**config.mk**
```make
export PLATFORM = ihp-sg13g2
export DESIGN_NAME = spi_reg_bridge
export DESIGN_NICKNAME = d
export VERILOG_FILES = /design/src/rtl/spi_bridge_pkg.sv /design/src/rtl/spi_reg_bridge_sync.sv /design/src/rtl/spi_reg_bridge.sv
export SDC_FILE = /design/constraint.sdc
export NUM_CORES = 1
export LEC_CHECK = 0
export BUFFER_PORTS_ARGS = -buffer_cell sg13g2_buf_2
export CORE_MARGIN = 22
export CORE_UTILIZATION = 40
export DETAILED_ROUTE_END_ITERATION = 10
export PLACE_DENSITY = 0.59
export REMOVE_ABC_BUFFERS = 1
export SYNTH_ARGS = -nofsm -noshare
export SYNTH_HDL_FRONTEND = slang
export SYNTH_SLANG_ARGS = --single-unit
```
**constraint.sdc**
```tcl
create_clock -name clock -period 1.4 [get_ports clock]
set_input_delay 0.07 -clock clock [delete_from_list [all_inputs] [get_ports clock]]
set_output_delay 0.07 -clock clock [all_outputs]
set_load 0.05 [all_outputs]
```
**src/rtl/spi_bridge_pkg.sv**
```systemverilog
// Shared definitions for the SPI-to-register-file bridge.
// Optional feature macro used by the bridge: SPI_BURST_EN.
package spi_bridge_pkg;

    typedef enum logic [1:0] {
        IDLE,
        CMD,
        DATA,
        HOLD
    } state_t;

    localparam int RW_BIT     = 7;   // command bit selecting read (1) or write (0)
    localparam int ADDR_MSB   = 5;   // top bit of the command address field
    localparam int FRAME_BITS = 8;   // bits per SPI byte

endpackage

```
**src/rtl/spi_reg_bridge_sync.sv**
```systemverilog
// Multi-stage synchronizer with registered rise/fall edge detection.
// The edge pulses and the level output are aligned: a pin edge shows up
// as a one-cycle pulse SYNC_STAGES+1 clocks later.
module spi_sync #(
    parameter int   SYNC_STAGES = 2,
    parameter logic INIT        = 1'b0
) (
    input  logic clock,
    input  logic reset_n,
    input  logic din,
    output logic level,
    output logic rise,
    output logic fall
);

    logic [SYNC_STAGES-1:0] chain;

    // Synchronizer chain followed by the level/edge register stage.
    always_ff @(posedge clock or negedge reset_n) begin
        if (!reset_n) begin
            chain <= {SYNC_STAGES{INIT}};
            level <= INIT;
            rise  <= 1'b0;
            fall  <= 1'b0;
        end else begin
            chain <= {chain[SYNC_STAGES-2:0], din};
            level <= chain[SYNC_STAGES-1];
            rise  <= chain[SYNC_STAGES-1] & ~level;
            fall  <= ~chain[SYNC_STAGES-1] & level;
        end
    end

endmodule

```
**src/rtl/spi_reg_bridge.sv**
```systemverilog
// SPI mode-0 target that turns command/data frames into single-cycle
// register-file strobes. Optional burst mode: define SPI_BURST_EN.
module spi_reg_bridge
    import spi_bridge_pkg::*;
#(
    parameter int SYNC_STAGES = 2,
    parameter int ADDR_W      = 6
) (
    input  logic              clock,
    input  logic              reset_n,
    input  logic              spi_sclk,
    input  logic              spi_cs_n,
    input  logic              spi_mosi,
    output logic              spi_miso,
    output logic [ADDR_W-1:0] address,
    output logic              write_en,
    output logic [7:0]        wr_data,
    output logic              read_en,
    input  logic [7:0]        rd_data,
    output logic              frame_err
);

    logic       sclk_level_unused, sclk_rise, sclk_fall;
    logic       cs_level_unused, cs_rise, cs_fall;
    logic       mosi, mosi_rise_unused, mosi_fall_unused;

    state_t     state;
    logic [2:0] bit_cnt;
    logic [7:0] shift_in;
    logic [7:0] shift_out;
    logic       is_read;
    logic [1:0] rd_pipe;
    logic [7:0] shift_next;
`ifdef SPI_BURST_EN
    logic       first_byte;
`endif

    spi_sync #(.SYNC_STAGES(SYNC_STAGES), .INIT(1'b0)) u_sync_sclk (
        .clock(clock), .reset_n(reset_n), .din(spi_sclk),
        .level(sclk_level_unused), .rise(sclk_rise), .fall(sclk_fall)
    );

    spi_sync #(.SYNC_STAGES(SYNC_STAGES), .INIT(1'b1)) u_sync_cs (
        .clock(clock), .reset_n(reset_n), .din(spi_cs_n),
        .level(cs_level_unused), .rise(cs_rise), .fall(cs_fall)
    );

    spi_sync #(.SYNC_STAGES(SYNC_STAGES), .INIT(1'b0)) u_sync_mosi (
        .clock(clock), .reset_n(reset_n), .din(spi_mosi),
        .level(mosi), .rise(mosi_rise_unused), .fall(mosi_fall_unused)
    );

    // Byte value including the bit arriving on the current sclk rise.
    always_comb begin
        shift_next = {shift_in[6:0], mosi};
    end

    // MISO only carries data while a read byte is in flight.
    assign spi_miso = (state == DATA) && is_read && shift_out[7];

    // Frame FSM with registered strobes and read-data shifter.
    always_ff @(posedge clock or negedge reset_n) begin
        if (!reset_n) begin
            state      <= IDLE;
            bit_cnt    <= '0;
            shift_in   <= '0;
            shift_out  <= '0;
            is_read    <= 1'b0;
            rd_pipe    <= '0;
            address    <= '0;
            wr_data    <= '0;
            write_en   <= 1'b0;
            read_en    <= 1'b0;
            frame_err  <= 1'b0;
`ifdef SPI_BURST_EN
            first_byte <= 1'b0;
`endif
        end else begin
            write_en  <= 1'b0;
            read_en   <= 1'b0;
            frame_err <= 1'b0;
            rd_pipe   <= {rd_pipe[0], 1'b0};

            if (cs_rise) begin
                // cs_rise outranks a coincident sclk_rise; a partial byte is dropped.
                state   <= IDLE;
                bit_cnt <= '0;
                rd_pipe <= '0;
                if (bit_cnt != '0)
                    frame_err <= 1'b1;
            end else begin
                case (state)
                    IDLE: begin
                        if (cs_fall) begin
                            bit_cnt   <= '0;
                            shift_in  <= '0;
                            shift_out <= '0;
                            state     <= CMD;
                        end
                    end
                    CMD: begin
                        if (sclk_rise) begin
                            shift_in <= shift_next;
                            bit_cnt  <= bit_cnt + 3'd1;
                            if (bit_cnt == 3'(FRAME_BITS - 1)) begin
                                address <= ADDR_W'(shift_next[ADDR_MSB:0]);
                                is_read <= shift_next[RW_BIT];
`ifdef SPI_BURST_EN
                                first_byte <= 1'b1;
`endif
                                if (shift_next[RW_BIT]) begin
                                    read_en    <= 1'b1;
                                    rd_pipe[0] <= 1'b1;
                                end
                                state <= DATA;
                            end
                        end
                    end
                    DATA: begin
                        // The fall that closes the command byte must not shift,
                        // so only falls after a data bit was sampled advance MISO.
                        if (sclk_fall && is_read && (bit_cnt != '0))
                            shift_out <= {shift_out[6:0], 1'b0};
                        if (sclk_rise) begin
                            shift_in <= shift_next;
                            bit_cnt  <= bit_cnt + 3'd1;
                            if (bit_cnt == 3'(FRAME_BITS - 1)) begin
                                if (!is_read) begin
                                    wr_data  <= shift_next;
                                    write_en <= 1'b1;
                                end
`ifdef SPI_BURST_EN
                                // Write addresses advance with the strobe that uses them;
                                // read addresses advance for the prefetch of the next byte.
                                first_byte <= 1'b0;
                                if (is_read) begin
                                    address    <= address + ADDR_W'(1);
                                    read_en    <= 1'b1;
                                    rd_pipe[0] <= 1'b1;
                                end else if (!first_byte) begin
                                    address <= address + ADDR_W'(1);
                                end
`else
                                state <= HOLD;
`endif
                            end
                        end
                    end
                    HOLD: begin
                        state <= HOLD;
                    end
                    default: state <= IDLE;
                endcase
            end

            // Register file data is valid the cycle after read_en.
            if (rd_pipe[1])
                shift_out <= rd_data;
        end
    end

endmodule

```
==> results of run 1 <==
## cell type report
cell class / count / share of cell area
inverters: 10 / 0.0125
flip-flops and latches: 52 / 0.583
clock inverters: 4 / 0.00498
repair buffers: 51 / 0.106
multi-input cells: 106 / 0.264
clock buffers: 9 / 0.0299
## cell families (layout without fill, tap and decap cells)
| logic type | Yosys count | count (layout) |
|---|---|---|
| AO/OA/AOI/OAI | 34 | 34 |
| buffers and inverters | 16 | 74 |
| flip-flops | 52 | 52 |
| multiplexers | 18 | 18 |
| AND/OR/NAND/NOR | 54 | 54 |
## per-stage QoR
stage	instance area (sq um)	util	TNS [ns]	hold slack, ns	power, uW
3_5_place_dp	4150	0.453	0	0.161	2180
6_report	4370	0.477	0	0.0404	2720
2_1_floorplan	3750	-	-0.903	0.102	2130
3_3_place_gp	4150	0.453	0	0.161	2170
5_1_grt	4370	0.477	0	0.0233	2800
4_1_cts	4370	0.477	0	0.0305	2740
## routing by layer
metal,track usage,vias to the layer above,wire [microns]
Metal5,0,-,0
Metal4,0,0,162
Metal3,0.0660,39,2510
Metal2,0.121,651,3360
Metal1,-,758,-
## worst paths after layout
kind,endpoint,slack [ns]
worst max-delay path,wr_data[3],0.16
worst min-delay path,bit_cnt[0],0.04
worst max register to register,wr_data[3],0.16
worst min register to register,u_sync_mosi.chain[1],0.20
max in group asynchronous,wr_data[7],0.92
min in group clock,shift_out[6],0.04
## where the power goes
part / switching, uW / internal (uW)
Combinational: 58.0 / 39.6
Sequential: 24.0 / 2040
Clock: 316 / 245
Total: 398 / 2320
## cells in the final DEF (no fill, tap or decap), drive strengths merged
cell type	count
and3	1
nor2b	13
nand3	3
nand4	2
nor3	2
and2	1
mux2	18
buf	56
a22oi	9
a21oi	3
dfrbpq	52
nor4	3
nand2b	12
dlygate4sd3	4
nor2	9
o21ai	21
nand2	8
a221oi	1
inv	14
## flip-flops by register name (all words and copies together), names as in the netlist, 2 cells and up
name	cells
shift_out	8
wr_data	8
shift_in	7
address	6
bit_cnt	3
rd_pipe	2
state	2
u_sync_cs.chain	2
u_sync_mosi.chain	2
u_sync_sclk.chain	2
## timing repair
item / in CTS / in global routing
setup endpoints to repair: 0 / 0
hold endpoints to repair: 4 / 0
hold buffers: 4 / 0
## worst reg2reg max path: cells and delay by family (launching register included)
family                 cells  stage delay (ns)
flip-flops                 1             0.27
AND/OR/NAND/NOR            2             0.41
buffers and inverters      1             0.24
multiplexers               1             0.21
==> out/results.ini, run 1 <==
[outcome]
status = finished clean

[logic_synthesis]
synth_top_area_frac = 0.670
synthMuxAreaShare = 0.0859
synth_top_cell_by_area = dfrbpq_1
synthSimpleGateAreaFrac = 0.129
synth_common_cells = dfrbpq_1, o21ai_1, mux2_1, nor2b_1, nand2b_1
synth_seq_cells = 52
synth.area.top_cells = dfrbpq_1, mux2_1, o21ai_1, nor2b_1, nand2b_1
synth.distinct_cells = 22
avgSynthCellArea_sq_um = 21.8
synth_compound_area_frac = 0.0882
synth_area_sq_um = 3800
synth_xor_area_frac = 0
yosysSeqAreaShare = 0.670
synthFlopType = dfrbpq_1
yosysMostFrequentCell = dfrbpq_1
postSynthCellCount = 174
synth_comb_area_leader = simple AND/OR/NAND/NOR gates
yosysWarningCount = 1

[timing]
rsz0062_at_grt = false
min_period_over_period = 0.887
fanout_violations = 0
skew_ns = 0.00567
slew_violations = 0
tightest_slew_ns = 0.358
setup_viol = 0
max_freq_ghz = 0.805
min_period_ns = 1.24
hold_violations = 0
relSlewSlack = 0.857
worst_slack_ns = 0.158

[critical_path]
cp_max_fo = 8
cp.buffers_inverters = 1
startpoint = bit_cnt[0]
max_stage_delay_ns = 0.27
cp_cell_sequence = nand4_1 > nor4_1 > buf_1 > mux2_1
crit_slowest_cell = dfrbpq_1
critPathLaunchType = flip-flop
crit_path_end_kind = flip-flop
crit_arrival_ns = 1.36
cp.required_ns = 1.52
worstSetupPathType = flip-flop to flip-flop
path_depth = 4
rr_worst_depth = 4
path_delay_family = simple AND/OR/NAND/NOR gates
worstReg2RegStart = bit_cnt[0]

[clock_tree]
cts_setup_buffers = 0
numCtsBuffers = 9
cts_resized = 0
cts.sinks = 52
cts_buffer_depth = 2
clkLatencyLatePin_ns = 0.24
cts_tree = built
htreeDepth = 3
cts-root-buf = buf_4
clkTransAtPathRegs_ns = 0.05

[min_path]
worst_hold_path_type = primary input to asynchronous set/reset pin

[power_and_ir_drop]
power.leakage_uw = 0.323
power.density_nw_per_um2 = 623
peakVddDrop_mv = 5.32

[floorplan]
core.rowCount = 25
die_area_sq_um = 20000
fp.dieW_microns = 141
tapCellCount = 0
io_pins = 31
start_util = 0.415
core_sq_um = 9160
die_h_microns = 141

[route]
drc = 0
ant_nets = 0
via_count = 1448
vias_per_cell = 6.24
drtIter0Drc = 62
drtPass1Iterations = 4
wirelength_mm = 6.03
wl_per_cell_microns = 26.0

[global_route]
grt_usage = 0.0451
grt_pass1_wl_mm = 9.64
grt_pass1_vias = 1490
grt-ovfl-total = 0
antenna_found_initial = 0
grt_max_degree = 9

[place]
pre_cts_ws_ns = 0.198
portBuffers = 30
routabilityCongestion = 0.477
dp_hpwl_mm = 4.47
place_inst = 215

[run]
maxCapViolations = 0

[final_layout]
num-nets-final = 243
syn2layout_area_growth_pct = 15.0
finalNonFillerCells = 232
drive_above_1_share = 0.190
seqCellArea_sq_um = 2550
multi_input_area_sq_um = 1150
fillCellCount = 521
diodes = 0

(Power assumes the default switching activity.)
==> inputs of run 2 (changes only) <==
- CORE_UTILIZATION: 40 -> 50
- PLACE_DENSITY: 0.59 -> 0.72
- SETUP_SLACK_MARGIN: unset -> 0.2
==> run 2 against run 1 <==
  * Sequential share of layout area is essentially flat
  * Register-to-register slack better by 0.11 ns
  * Setup slack better by 0.11 ns
  * Combinational power about the same
  * Total power fell by 0.75%
  * Sequential power barely moved
  * First-iteration DRC count is 47% lower
  * Critical endpoint is now wr_data[0]
  * Largest power group unchanged
  * Highest routed layer unchanged
==> out/results.ini, run 2 (same netlist as run 1, synthesis figures left out) <==
[outcome]
status = finished clean

[timing]
min_period_over_period = 0.810  ; -0.0778
setup_viol = 0  ; unchanged
fanout_violations = 0  ; unchanged
min_period_ns = 1.13  ; -0.109 ns
max_freq_ghz = 0.882  ; +9.6%
hold_violations = 0  ; unchanged
slew_violations = 0  ; unchanged
setup-tns-final_ns = 0  ; unchanged
whs_ns = 0.0535  ; +0.0131 ns
skew_ns = 0.00650  ; +0.000832 ns
rsz0062_at_grt = false
tightest_slew_ns = 0.337  ; -0.0204 ns
worst_slack_ns = 0.266  ; +0.109 ns
relSlewSlack = 0.865  ; +0.00813

[final_layout]
drive_above_1_share = 0.194  ; +0.00431
final_cell_mix = dfrbpq_1, buf_2, o21ai_1
syn2layout_area_growth_pct = 15.0  ; about the same
top_regs = shift_out: 8 flops, wr_data: 8 flops, shift_in: 7 flops
final_common_cell = dfrbpq_1
num-nets-final = 243  ; unchanged
diodes = 0  ; unchanged

[min_path]
worst_hold_path_type = primary input to flip-flop

[route]
wl_per_cell_microns = 24.1  ; -7.1%
drtPass1Iterations = 4  ; unchanged
drc = 0  ; unchanged
vias_per_cell = 6.04  ; -3.2%
drtIter0Drc = 33  ; -47%
ant_nets = 0  ; unchanged
via_count = 1401  ; -3.2%
wirelength_mm = 5.60  ; -7.1%

[global_route]
grt-ovfl-total = 0  ; unchanged
grt_usage = 0.0478  ; +0.00279
grt_max_degree = 9  ; unchanged
use_metal2 = 0.123  ; +0.00168
global_route.usage.metal4 = 0  ; unchanged
metal3_usage = 0.0743  ; +0.00835
grt_pass1_vias = 1477  ; -0.87%
antenna_found_initial = 0  ; unchanged
top_usage_layer = Metal2
grt_pass1_wl_mm = 9.22  ; -4.4%

[critical_path]
critPathLaunchType = flip-flop
cp.buffers_inverters = 1  ; unchanged
cp.required_ns = 1.51  ; about the same
crit_path_end_kind = flip-flop
crit_slowest_cell = dfrbpq_1
worstSetupPathType = flip-flop to flip-flop
cp_max_fo = 8  ; unchanged
crit_arrival_ns = 1.25  ; -0.11 ns
cp_cell_sequence = nand4_1 > nor4_1 > buf_1 > mux2_1
max_stage_delay_ns = 0.26  ; about the same
path_delay_family = simple AND/OR/NAND/NOR gates

[floorplan]
io_pins = 31  ; unchanged
start_util = 0.526  ; +0.111
core.rowCount = 22  ; -12%
die_area_sq_um = 17200  ; -14%
die_h_microns = 131  ; -7.3%
core_sq_um = 7220  ; -21%
fp.dieW_microns = 131  ; -7.3%
tapCellCount = 0  ; unchanged

[place]
portBuffers = 30  ; unchanged
pre_cts_ws_ns = 0.266  ; +0.0683 ns
dp_hpwl_mm = 4.32  ; -3.3%
routabilityCongestion = 0.501  ; +5.0%

[power_and_ir_drop]
power.density_nw_per_um2 = 618  ; -0.80%
peakVddDrop_mv = 5.00  ; -6.1%
power.leakage_uw = 0.204  ; -37%

[clock_tree]
cts_buffer_depth = 2  ; unchanged
numCtsBuffers = 9  ; unchanged
clkLatencyLatePin_ns = 0.23  ; about the same
cts_setup_buffers = 0  ; unchanged
cts-root-buf = buf_4
htreeDepth = 3  ; unchanged
cts_tree = built
cts.sinks = 52  ; unchanged
clkTransAtPathRegs_ns = 0.05  ; about the same

[run]
maxCapViolations = 0  ; unchanged

run 2: cell types whose count changed in the layout (fill, tap and decap cells not counted):
cell / before / now
buf_2: 32 / 33
buf_1: 15 / 14
run 2: cell type report:
type	instances	area, sq um
Inverter	10	54.4
Clock inverter	4	21.8
Multi-Input combinational cell	106	1150
Fill cell	351	2850
Timing Repair Buffer	51	466
Sequential cell	52	2550
Clock buffer	9	131
run 2: worst reg2reg max path, delay by kind of cell, from the launching register on:
kind	cells	stage delay, ns
simple gates	2	0.40
flops	1	0.26
buf+inv	1	0.18
mux	1	0.18
run 2: through the flow:
stage / cell area (sq um) / total power, uW / cells / utilization
after global placement: 4150 / 2170 / 215 / 0.575
after global routing: 4370 / 2780 / 232 / 0.605
final: 4370 / 2700 / 232 / 0.605
after CTS: 4370 / 2720 / 232 / 0.605
after detailed placement: 4150 / 2180 / 215 / 0.575
after floorplan: 3750 / 2130 / 168 / -
run 2: path summary, 6_finish.rpt:
path / to / depth (start not counted) / slack [ns] / start
worst max-delay path: wr_data[0] / 4 / 0.27 / bit_cnt[0]
worst min-delay path: shift_out[7] / 3 / 0.05 / rd_data[7]
worst max register to register: wr_data[0] / 4 / 0.27 / bit_cnt[0]
worst min register to register: u_sync_mosi.chain[1] / 0 / 0.20 / u_sync_mosi.chain[0]
max in group asynchronous: state[0] / 3 / 0.90 / reset_n
min in group asynchronous: u_sync_mosi.chain[0] / 1 / 0.08 / reset_n
run 2: what timing repair did:
item,4_1_cts,5_1_grt
gates resized for setup,0,1
hold endpoints to repair,4,0
endpoints found under the setup margin,0,5
hold buffers,4,0
run 2: routing by layer:
metal,vias to the layer above,wire length [microns]
Metal2,615,3140
Metal4,0,94
Metal3,29,2370
Metal5,-,0
Metal1,757,-
run 2: power breakdown:
part           total [uW]  switching (uW)  internal (uW)
Clock                 543             297            245
Combinational        97.6            58.2           39.4
Sequential           2060            22.1           2040
Total                2700             377           2320
